`src/rtl/mmm_seq_ctrl_pkg.sv`:
```
// Shared definitions for the Montgomery multiplier sequencer: datapath
// register enable codes and the sequencer state encoding.
package mmm_seq_ctrl_pkg;

  typedef enum logic [1:0] {
    DO_NOTHING    = 2'b00,
    SHIFT_LEFT    = 2'b01,
    SHIFT_RIGHT   = 2'b10,
    PARALLEL_LOAD = 2'b11
  } en_code_t;

  typedef enum logic [3:0] {
    IDLE  = 4'd0,
    INIT  = 4'd1,
    CHECK = 4'd2,
    LOAD  = 4'd3,
    SHIFT = 4'd4,
    ACC   = 4'd5,
    ACC2  = 4'd6,
    FINAL = 4'd7,
    SUB   = 4'd8,
    DONE  = 4'd9
  } state_t;

endpackage

```
`src/rtl/mmm_seq_ctrl_iter.sv`:
```
// Bit-iteration counter for the Montgomery sequencer. Clears, advances by
// one or two bits, and flags whether iterations remain and whether at least
// two bits remain (needed to decide on a second radix-4 accumulate).
module mmm_iter_cnt #(
  parameter int unsigned CW = 4
) (
  input  logic          clk,
  input  logic          rst,
  input  logic          i_clr,
  input  logic          i_inc1,
  input  logic          i_inc2,
  input  logic [CW-1:0] i_n,
  output logic          o_lt_n,
  output logic          o_ge2
);

  logic [CW-1:0] r_cnt;
  logic [CW:0]   w_cnt_p2;

  // Counter register: clear has priority, then two-bit and one-bit steps
  always_ff @(posedge clk or posedge rst) begin
    if (rst) begin
      r_cnt <= '0;
    end else if (i_clr) begin
      r_cnt <= '0;
    end else if (i_inc2) begin
      r_cnt <= r_cnt + CW'(2);
    end else if (i_inc1) begin
      r_cnt <= r_cnt + CW'(1);
    end
  end

  // Remaining-bit flags; cnt+2 is formed one bit wider so it cannot wrap
  always_comb begin
    w_cnt_p2 = {1'b0, r_cnt} + (CW+1)'(2);
    o_lt_n   = (r_cnt < i_n);
    o_ge2    = (w_cnt_p2 <= {1'b0, i_n});
  end

endmodule

```
`src/rtl/mmm_seq_ctrl.sv`:
```
// Sequencer for the Montgomery modular multiplier datapath. Runs n
// bit-iterations in radix-2 or radix-4 mode, then the conditional final
// subtraction, with a start/busy/done handshake and synchronous abort.
module mmm_seq_ctrl
  import mmm_seq_ctrl_pkg::*;
#(
  parameter  int unsigned M  = 8,
  localparam int unsigned CW = $clog2(M+1)
) (
  input  logic          clk,
  input  logic          rst,
  input  logic          start,
  input  logic          abort,
  input  logic          radix4,
  input  logic [CW-1:0] n,
  input  logic          ge_mod,
  output logic [1:0]    r1_en,
  output logic [1:0]    sr1_en,
  output logic [1:0]    sr2_en,
  output logic          clr_r1,
  output logic          clr_sr1,
  output logic          clr_sr2,
  output logic          sub_en,
  output logic          busy,
  output logic          done
);

  localparam logic [CW-1:0] N_MAX = CW'(M);

  state_t        r_state;
  state_t        w_state_nxt;
  logic [CW-1:0] r_n_l;
  logic          r_radix4;
  logic          w_latch;
  logic          w_clr;
  logic          w_inc1;
  logic          w_inc2;
  logic          w_lt_n;
  logic          w_ge2;

  mmm_iter_cnt #(.CW(CW)) u_cnt (
    .clk    (clk),
    .rst    (rst),
    .i_clr  (w_clr),
    .i_inc1 (w_inc1),
    .i_inc2 (w_inc2),
    .i_n    (r_n_l),
    .o_lt_n (w_lt_n),
    .o_ge2  (w_ge2)
  );

  // State register
  always_ff @(posedge clk or posedge rst) begin
    if (rst) begin
      r_state <= IDLE;
    end else begin
      r_state <= w_state_nxt;
    end
  end

  // Operation parameters captured when a request is accepted; n is clamped to M
  always_ff @(posedge clk or posedge rst) begin
    if (rst) begin
      r_n_l    <= '0;
      r_radix4 <= 1'b0;
    end else if (w_latch) begin
      r_n_l    <= (n > N_MAX) ? N_MAX : n;
      r_radix4 <= radix4;
    end
  end

  // Next state and counter control; abort overrides every transition and
  // suppresses counter updates so the count is left stale until INIT
  always_comb begin
    w_state_nxt = r_state;
    w_latch     = 1'b0;
    w_clr       = 1'b0;
    w_inc1      = 1'b0;
    w_inc2      = 1'b0;
    if (r_state != IDLE && abort) begin
      w_state_nxt = IDLE;
    end else begin
      case (r_state)
        IDLE: begin
          if (start && !abort) begin
            w_latch     = 1'b1;
            w_state_nxt = INIT;
          end
        end
        INIT: begin
          w_clr       = 1'b1;
          w_state_nxt = CHECK;
        end
        CHECK: w_state_nxt = w_lt_n ? LOAD : FINAL;
        LOAD:  w_state_nxt = SHIFT;
        SHIFT: w_state_nxt = ACC;
        ACC: begin
          if (r_radix4 && w_ge2) begin
            w_state_nxt = ACC2;
          end else begin
            w_inc1      = 1'b1;
            w_state_nxt = CHECK;
          end
        end
        ACC2: begin
          w_inc2      = 1'b1;
          w_state_nxt = CHECK;
        end
        FINAL:   w_state_nxt = ge_mod ? SUB : DONE;
        SUB:     w_state_nxt = DONE;
        DONE:    w_state_nxt = IDLE;
        default: w_state_nxt = IDLE;
      endcase
    end
  end

  // Moore output decode from the registered state
  always_comb begin
    r1_en   = DO_NOTHING;
    sr1_en  = DO_NOTHING;
    sr2_en  = DO_NOTHING;
    clr_r1  = 1'b0;
    clr_sr1 = 1'b0;
    clr_sr2 = 1'b0;
    sub_en  = 1'b0;
    busy    = (r_state != IDLE);
    done    = 1'b0;
    case (r_state)
      INIT: begin
        sr1_en  = PARALLEL_LOAD;
        clr_r1  = 1'b1;
        clr_sr2 = 1'b1;
      end
      LOAD:  sr2_en = PARALLEL_LOAD;
      SHIFT: sr2_en = SHIFT_RIGHT;
      ACC: begin
        r1_en  = PARALLEL_LOAD;
        sr1_en = SHIFT_RIGHT;
      end
      ACC2:  sr1_en = SHIFT_RIGHT;
      SUB: begin
        r1_en  = PARALLEL_LOAD;
        sub_en = 1'b1;
      end
      DONE:    done = 1'b1;
      default: ;
    endcase
  end

endmodule
```
`config.mk`:
```
export PLATFORM = asap7
export DESIGN_NAME = mmm_seq_ctrl
export DESIGN_NICKNAME = d
export VERILOG_FILES = /design/src/rtl/mmm_seq_ctrl_pkg.sv /design/src/rtl/mmm_seq_ctrl_iter.sv /design/src/rtl/mmm_seq_ctrl.sv
export SDC_FILE = /design/constraint.sdc
export NUM_CORES = 1
export LEC_CHECK = 0
export BUFFER_PORTS_ARGS = -buffer_cell BUFx4_ASAP7_75t_R
export CAP_MARGIN = 10
export CORE_ASPECT_RATIO = 0.5
export CORE_MARGIN = 0.5
export CORE_UTILIZATION = 40
export CORNER = BC
export CTS_CLUSTER_SIZE = 8
export DETAILED_ROUTE_END_ITERATION = 6
export GPL_ROUTABILITY_DRIVEN = 0
export PLACE_DENSITY = 0.71
export REMOVE_ABC_BUFFERS = 1
export SKIP_LAST_GASP = 1
export SLEW_MARGIN = 20
export SYNTH_ARGS = -nofsm -noshare
export SYNTH_HDL_FRONTEND = slang
export SYNTH_SLANG_ARGS = --single-unit
```
`constraint.sdc`:
```
# times in ps, capacitances in fF
create_clock -name clk -period 492 [get_ports clk]
set_clock_uncertainty 5 [all_clocks]
set_input_delay 49.2 -clock clk [delete_from_list [all_inputs] [get_ports clk]]
set_output_delay 49.2 -clock clk [all_outputs]
set_load 1 [all_outputs]
```
==> results of run 1 <==
==> routing by layer <==
| metal | up-vias | GRT usage [%] | share of wire (%) | routed length (um) |
|---|---|---|---|---|
| M7 | - | 0 | 0 | 0 |
| M4 | 8 | 2.13 | 7.8 | 19 |
| M2 | 602 | 15.4 | 44 | 109 |
| M1 | 439 | - | - | - |
| M3 | 44 | 11.4 | 44 | 109 |
| M5 | 0 | 1.77 | 2.4 | 6 |
| M6 | 0 | 0 | 0 | 0 |
==> cells in the final DEF, fill, tap and decap left out, types with 2 or more instances in the layout <==
master       count
BUFx4           20
INVx1           19
DFFASRHQNx1     13
TIEHIx1         13
OA21x2          11
NAND2x1          9
AOI21x1          7
NOR2x1           6
AND3x1           6
AND2x2           5
OR3x1            4
AOI211x1         3
OR4x1            3
BUFx2            3
OR2x2            2
AND5x1           2
OA211x2          2
AO221x1          2
AO21x2           2
AO21x1           2
OAI22x1          2
==> flip-flops by register name (all words and copies together), names as in the netlist <==
register,flops
r_state,4
r_n_l,4
u_cnt.r_cnt,4
r_radix4,1
==> how the worst min path moves through the flow <==
stage	to	slack [ps]	from	depth (start not counted)
floorplan	r_n_l[0]$_DFFE_PP0P_	35	r_n_l[0]$_DFFE_PP0P_	1
finish	r_state[3]$_DFFE_PP0P_	23	abort	2
global route	r_state[3]$_DFFE_PP0P_	22	abort	2
detailed placement	r_n_l[0]$_DFFE_PP0P_	37	r_n_l[0]$_DFFE_PP0P_	1
CTS	r_state[3]$_DFFE_PP0P_	23	abort	2
global placement	r_n_l[0]$_DFFE_PP0P_	37	r_n_l[0]$_DFFE_PP0P_	1
==> report_power, final <==
part           internal (mW)  switching [mW]  total [mW]
Clock                 0.0219          0.0140      0.0359
Combinational         0.0179          0.0156      0.0335
Sequential            0.0344         0.00748      0.0419
==> cell families (layout without fill, tap and decap cells) <==
| group | after synthesis | count (layout) | share of synthesized area [%] |
|---|---|---|---|
| buffers and inverters | 31 | 44 | 13.6 |
| flip-flops | 13 | 13 | 33.0 |
| other | 2 | 14 | 0.585 |
| AO/OA/AOI/OAI | 33 | 33 | 26.2 |
| AND/OR/NAND/NOR | 41 | 41 | 25.8 |
| adder cells (fa/ha/maj) | 1 | 1 | 0.878 |
==> area by class of cell <==
type	count	area, um2
clock buffers	4	0.452
repair buffers	20	2.04
fillers	198	17.1
tie cells	14	0.612
inverters	20	0.889
well taps	30	0.875
flip-flops and latches	13	4.93
multi-input cells	75	7.90
==> results.cfg, run 1 <==
[power]
vdd_drop_max_mv = 1.79
total_leakage_power_nw = 9.55
total_power_mw = 0.111
powerDensity_mw_per_mm2 = 6290

[cts]
cts-hold-fix-buffers = 0
clk_latency_ps = 31
cts.repair.resized = 0
clk_pin_slew_worst_paths_ps = 19
cts-root-buf = BUFx2
cts.sink_count = 13
htree_levels = 1
clockBufferDepth = 2
postCtsSetupBuffers = 0
cts_made_buffers = 3
tritoncts = built

[place]
dp.cells = 172
placed_area_um2 = 17.2
portBuffers = 20
place_hpwl_um = 192
place_ws_ps = 282

[timing]
finalCritPeriodShare_pct = 50.5
rsz0062_at_grt = no
hold_viol_final = 0
hold_ws_ps = 22.9
setup_violations = 0
relSlewSlack_pct = 74.8
report.final.slew_viol_count = 0
finalWorstSetupSlack_ps = 243
tightest_slew_ps = 80.6
min_period_ps = 249
fmax_mhz = 4020
finalSetupTns_ps = 0

[synthesis]
ys.flop_type = DFFASRHQNx1
syn_inst = 121
synth.top_cells.by_count = 19 x INVx1, 13 x DFFASRHQNx1, 11 x OA21x2
yosys.area.top_type = DFFASRHQNx1
synth.top_cell.area_share_pct = 33.0
yosysMostFrequentCell = INVx1
ys_ff_latch = 13
avgSynthCellArea_um2 = 0.124
synth_warnings = 1
synth_area_leaders = DFFASRHQNx1 33%, OA21x2 7.5%, INVx1 5.6%
yosysSeqAreaShare_pct = 33.0
async_reset_ff_share_pct = 100
ys_types = 31
synth.cell_area_um2 = 14.9

[route]
vias = 1093
drc_errors = 0
first_pass_iters = 3
initialDrtViolationCount = 30
avgViaCountPerCell = 6.21
drt_wl_total_um = 245
final_antenna_net_count = 0
avgRoutedWirePerCell_um = 1.39

[global_routing]
grt_first_pass_wirelength_um = 404
grt_pass1_vias = 948
grt_usage_pct = 6.24
overflow = 0
grt_max_degree = 14

[worst_setup_path]
crit_fanout = 8
reg2reg_to = r_n_l[3]$_DFFE_PP0P_
reg2reg_slack_ps = 280
r2r_cells = 5
slowest_stage = DFFASRHQNx1
cp.required_ps = 438
critPathLaunch = r_state[0]$_DFFE_PP0P_
end_kind = output port
r2r_start = r_state[2]$_DFFE_PP0P_
path_cells = INVx1 -> AND2x2 -> AO21x1 -> AND2x2 -> BUFx4
cpLargestDelayFamily = flip-flops
critPathKind = reg2out
slowest_delay_ps = 65
cp.buffers_inverters = 2
arrival_ps = 194
cp-endpoint = sr1_en[1]
cpMostUsedCell = AND2x2
worst-path-stages = 5
crit_path_start_kind = flip-flop

[flow_run]
maxCapViolations = 0

[finish]
antenna_cells = 0
fin_util_pct = 50.9
drive_gt1_share_pct = 34.9
final_nets = 157
area_growth_pct = 18.4
layout.cells.non_filler = 176
fin_area_um2 = 17.7

[floorplanning]
io_pins = 22
die_w_um = 9.64
coreArea_um2 = 34.8
fp-row-count = 15
dieArea_um2 = 51.3
die_height_um = 5.32
start_util_pct = 43.0

[min_path]
worstHoldPathType = in2reg

[outcome]
status = finished, final reports clean
No activity file was read; power rests on OpenSTA's default activity.
==> run 2: changes to the inputs <==
--- a/config.mk
+++ b/config.mk
@@ -5,6 +5,7 @@
 export SDC_FILE = /design/constraint.sdc
 export NUM_CORES = 1
 export LEC_CHECK = 0
+export ABC_AREA = 1
 export BUFFER_PORTS_ARGS = -buffer_cell BUFx4_ASAP7_75t_R
 export CAP_MARGIN = 10
 export CORE_ASPECT_RATIO = 0.5
==> constraint.sdc (replaced) <==
# times in ps, capacitances in fF
create_clock -name clk -period 250 [get_ports clk]
set_clock_uncertainty 5 [all_clocks]
set_input_delay 25 -clock clk [delete_from_list [all_inputs] [get_ports clk]]
set_output_delay 25 -clock clk [all_outputs]
set_load 1 [all_outputs]
==> run 2 against run 1 <==
  * Combinational power grew to 11 times the previous value
  * Design area is 7.0% higher
  * Wire length is 4.5% higher
  * Die area is 3.7% higher
==> results.cfg, run 2 <==
[outcome]
status = finished, final reports clean

[worst_setup_path]
r2r_cells = 8
crit_fanout = 6
critPathKind = reg2out
crit_path_start_kind = flip-flop
cp.required_ps = 220
end_kind = output port
arrival_ps = 188

[floorplanning]
die_w_um = 9.83
fp-row-count = 16
start_util_pct = 41.2
die_height_um = 5.41
coreArea_um2 = 37.8
io_pins = 22
dieArea_um2 = 53.2

[power]
vdd_drop_max_mv = 6.24
total_power_mw = 0.585
powerDensity_mw_per_mm2 = 30900
total_leakage_power_nw = 9.85

[synthesis]
synth_xor_area_share_pct = 1.12
ys_types = 25
ys_ff_latch = 13
synth.top_cells.by_count = 21 x INVx1, 15 x NOR2x1, 14 x NAND2x1
yosys.area.top_type = DFFASRHQNx1
yosys.area_share.simple_pct = 30.0
ys.flop_type = DFFASRHQNx1
yosysMostFrequentCell = INVx1
synthAdderAreaFrac_pct = 0
synth_warnings = 1
synth.cell_area_um2 = 15.6
synth_area_leaders = DFFASRHQNx1 32%, OAI21x1 9.7%, NOR2x1 8.4%
synth.top_cell.area_share_pct = 31.6
syn_inst = 131
avgSynthCellArea_um2 = 0.119
synth_compound_area_share_pct = 26.5
async_reset_ff_share_pct = 100
synth_comb_area_leader = simple AND/OR/NAND/NOR gates
yosysSeqAreaShare_pct = 31.6

[cts]
clk_pin_slew_worst_paths_ps = 18
cts-root-buf = BUFx2
cts-hold-fix-buffers = 0
clk_latency_ps = 31
postCtsSetupBuffers = 0
clockBufferDepth = 2
cts.repair.resized = 0
cts.sink_count = 13
tritoncts = built
htree_levels = 1
cts_made_buffers = 3

[timing]
hold_viol_final = 0
fmax_mhz = 4580
finalSetupTns_ps = 0
min_period_ps = 218
rsz0062_at_grt = no
report.final.slew_viol_count = 0
hold_ws_ps = 4.35
tightest_slew_ps = 80.5
finalCritPeriodShare_pct = 87.4
relSlewSlack_pct = 74.8
setup_violations = 0

[finish]
nFillCells = 195
final_nets = 173
drive_gt1_share_pct = 27.8
top_regs = r_n_l (4), r_state (4), u_cnt.r_cnt (4)
antenna_cells = 0
fin_area_um2 = 18.9
mostFrequentLayoutCells = 21 x INVx1, 20 x BUFx4, 15 x NOR2x1
area_growth_pct = 21.5
final_common_cell = INVx1

[global_routing]
grt_max_degree = 14
grt_first_pass_wirelength_um = 445
grt_pass1_vias = 1060
grt_usage_pct = 6.58
overflow = 0

[route]
drc_errors = 0
drt_wl_total_um = 256
final_antenna_net_count = 0
avgRoutedWirePerCell_um = 1.32
avgViaCountPerCell = 5.93
initialDrtViolationCount = 21
vias = 1151
first_pass_iters = 2

[flow_run]
maxCapViolations = 0

[min_path]
worstHoldPathType = in2reg
whs_path_depth = 2

[place]
place_hpwl_um = 214
portBuffers = 20
placed_area_um2 = 18.6
[run 2: report_power, final]
group | leakage, nW | internal, mW | switching (mW)
Clock | 0.174 | 0.0213 | 0.0261
Sequential | 1.44 | 0.116 | 0.0483
Combinational | 8.24 | 0.158 | 0.215
Total | 9.85 | 0.296 | 0.290
[run 2: area by class of cell]
type	count	area, um2	area share (%)
Tap cell	32	0.933	4.93
Inverter	25	1.15	6.08
Sequential cell	13	4.93	26.0
Tie cell	14	0.612	3.23
Clock buffer	4	0.292	1.54
Timing Repair Buffer	20	2.04	10.8
Multi-Input combinational cell	86	8.98	47.4
[run 2: worst paths after layout]
kind | startpoint | slack, ps | endpoint
setup / recovery | r_state[1]$_DFFE_PP0P_ | 32 | sr1_en[1]
hold / removal | n[2] | 4 | r_n_l[2]$_DFFE_PP0P_
setup reg to reg | r_state[1]$_DFFE_PP0P_ | 42 | u_cnt.r_cnt[3]$_DFFE_PP0P_
hold reg to reg | r_radix4$_DFFE_PP0P_ | 45 | r_radix4$_DFFE_PP0P_
max in group asynchronous | rst | 216 | u_cnt.r_cnt[3]$_DFFE_PP0P_
min in group asynchronous | rst | 10 | r_state[3]$_DFFE_PP0P_
[run 2: layer usage]
metal	wire, um	part of all wire [%]	vias to the layer above	global-route usage, %
M7	0	0	-	0
M1	-	-	459	-
M5	8	3.1	0	2.08
M3	123	48	69	12.9
M6	0	0	0	0
M4	20	7.8	19	2.28
M2	104	41	604	14.9
[run 2: cell families (layout without fill, tap and decap cells)]
group	Yosys count	count (layout)
AND/OR/NAND/NOR	48	48
AO/OA/AOI/OAI	37	37
XOR/XNOR	1	1
flip-flops	13	13
buffers and inverters	30	49
other	2	14
[run 2: critical path, cell delays in order, from the launching register on]
cell and delay [ps]:
DFFASRHQNx1 65, INVx1 16, NAND2x1 19, NOR2x2 16, OR2x2 21, BUFx4 18
[run 2: per-stage QoR]
step,utilization (%),setup WS [ps],std cells
finish,50.1,31.6,194
global route,50.1,23.6,194
CTS,50.1,31.2,194
detailed placement,49.3,45.1,190
global placement,49.3,46.9,190
floorplan,-,56.0,138
==> run 3: changes to the inputs <==
--- a/config.mk
+++ b/config.mk
@@ -15,6 +15,7 @@
 export CTS_CLUSTER_SIZE = 8
 export DETAILED_ROUTE_END_ITERATION = 6
 export GPL_ROUTABILITY_DRIVEN = 0
+export MAX_ROUTING_LAYER = M5
 export PLACE_DENSITY = 0.71
 export REMOVE_ABC_BUFFERS = 1
 export SKIP_LAST_GASP = 1
==> run 3 against run 2 <==
  * Register-to-register slack about the same
  * Worst setup slack improved by 0.49 ps
  * Die area unchanged
  * Combinational power about the same
  * First-iteration DRC count increased by 9.5%
  * Power about the same
  * Largest power group unchanged
  * Highest routed layer unchanged
  * Via count decreased by 2.7%
==> results.cfg, run 3 (synthesis results as in run 2) <==
[outcome]
status = finished, final reports clean

[finish]
final_common_cell = INVx1
antenna_cells = 0
area_growth_pct = 21.5
drive_gt1_share_pct = 27.8
top_regs = r_n_l (4), r_state (4), u_cnt.r_cnt (4)
final_nets = 173
mostFrequentLayoutCells = 21 x INVx1, 20 x BUFx4, 15 x NOR2x1

[global_routing]
overflow = 0
grt_usage_pct = 8.65
grt_first_pass_wirelength_um = 454
grt_max_degree = 14
grt_pass1_vias = 1064

[flow_run]
maxCapViolations = 0

[worst_setup_path]
path_cells = INVx1 -> OR4x1 -> INVx1 -> AO21x1 -> BUFx4
critPathLaunch = r_state[1]$_DFFE_PP0P_
cp.required_ps = 220
slowest_stage = DFFASRHQNx1
cpMostUsedCell = INVx1
end_kind = output port
critPathKind = reg2out
crit_fanout = 6
cp.buffers_inverters = 3
crit_path_start_kind = flip-flop
cpLargestDelayFamily = flip-flops
r2r_start = r_state[1]$_DFFE_PP0P_
arrival_ps = 188
slowest_delay_ps = 65

[cts]
clk_pin_slew_worst_paths_ps = 18
clockBufferDepth = 2
cts-root-buf = BUFx2
cts_made_buffers = 3
tritoncts = built
cts-hold-fix-buffers = 0
cts.repair.resized = 0
postCtsSetupBuffers = 0
cts.sink_count = 13
clk_latency_ps = 31
htree_levels = 1

[route]
initialDrtViolationCount = 23
drc_errors = 0
final_antenna_net_count = 0
avgViaCountPerCell = 5.77
first_pass_iters = 2
vias = 1120
avgRoutedWirePerCell_um = 1.31
drt_wl_total_um = 254

[min_path]
hp-start = n[2]
worstHoldPathType = in2reg

[timing]
tightest_slew_ps = 82.1
finalWorstSetupSlack_ps = 32.1
relSlewSlack_pct = 74.3
report.final.slew_viol_count = 0
finalCritPeriodShare_pct = 87.2
fmax_mhz = 4590
finalSetupTns_ps = 0
rsz0062_at_grt = no
min_period_ps = 218
setup_violations = 0
hold_viol_final = 0

[place]
place_hpwl_um = 213
place_ws_ps = 45.2
portBuffers = 20

[power]
p_int_mw = 0.296
pwr-share-seq_pct = 28.1
vdd_drop_max_mv = 5.97
p_sw_share_pct = 49.4
p_clk_share_pct = 8.1
switchingPower_mw = 0.289
total_leakage_power_nw = 9.85
combPwrFrac_pct = 63.8
powerDensity_mw_per_mm2 = 30900

[floorplanning]
coreArea_um2 = 37.8
die_w_um = 9.83
die_height_um = 5.41
start_util_pct = 41.2
fp-row-count = 16
dieArea_um2 = 53.2
io_pins = 22
[run 3: metrics by stage]
| stage | instances | area (um2) | power [mW] | utilization (%) | hold slack (ps) |
|---|---|---|---|---|---|
| after floorplan | 138 | 15.7 | 0.471 | - | 21.9 |
| after global placement | 190 | 18.6 | 0.538 | 49.3 | 39.3 |
| after detailed placement | 190 | 18.6 | 0.541 | 49.3 | 39.5 |
| after CTS | 194 | 18.9 | 0.588 | 50.1 | 4.06 |
| after global routing | 194 | 18.9 | 0.610 | 50.1 | 3.43 |
| final | 194 | 18.9 | 0.585 | 50.1 | 4.64 |
[run 3: final timing paths]
path                                               to  slack, ps  cells after the start
min reg2reg                      r_radix4$_DFFE_PP0P_         45                      2
min                              r_n_l[2]$_DFFE_PP0P_          5                      2
min in group asynchronous      r_state[3]$_DFFE_PP0P_         10                      2
max                                          r1_en[0]         32                      5
max reg2reg                u_cnt.r_cnt[3]$_DFFE_PP0P_         42                      8
max in group asynchronous  u_cnt.r_cnt[2]$_DFFE_PP0P_        215                      2
[run 3: layout make-up]
type | instances | area, um2
Tie cell | 14 | 0.612
Inverter | 25 | 1.15
Clock buffer | 4 | 0.292
Timing Repair Buffer | 20 | 2.04
Fill cell | 187 | 18.9
Tap cell | 32 | 0.933
Sequential cell | 13 | 4.93
Multi-Input combinational cell | 86 | 8.98
[run 3: power by group through the flow]
stage,clock (mW),combinational [mW],sequential (mW)
final,0.0475,0.373,0.165
after global routing,0.0504,0.392,0.168
after CTS,0.0483,0.375,0.164
after detailed placement,0,0.374,0.166
after global placement,0,0.372,0.166
after floorplan,0,0.308,0.163
[run 3: per-layer routing]
| layer | global-route usage [%] | routed length [um] | vias up |
|---|---|---|---|
| M7 | - | 0 | - |
| M6 | - | 0 | 0 |
| M5 | 1.82 | 9 | 0 |
| M4 | 2.50 | 18 | 17 |
| M3 | 12.9 | 122 | 50 |
| M2 | 15.3 | 104 | 595 |
| M1 | - | - | 458 |
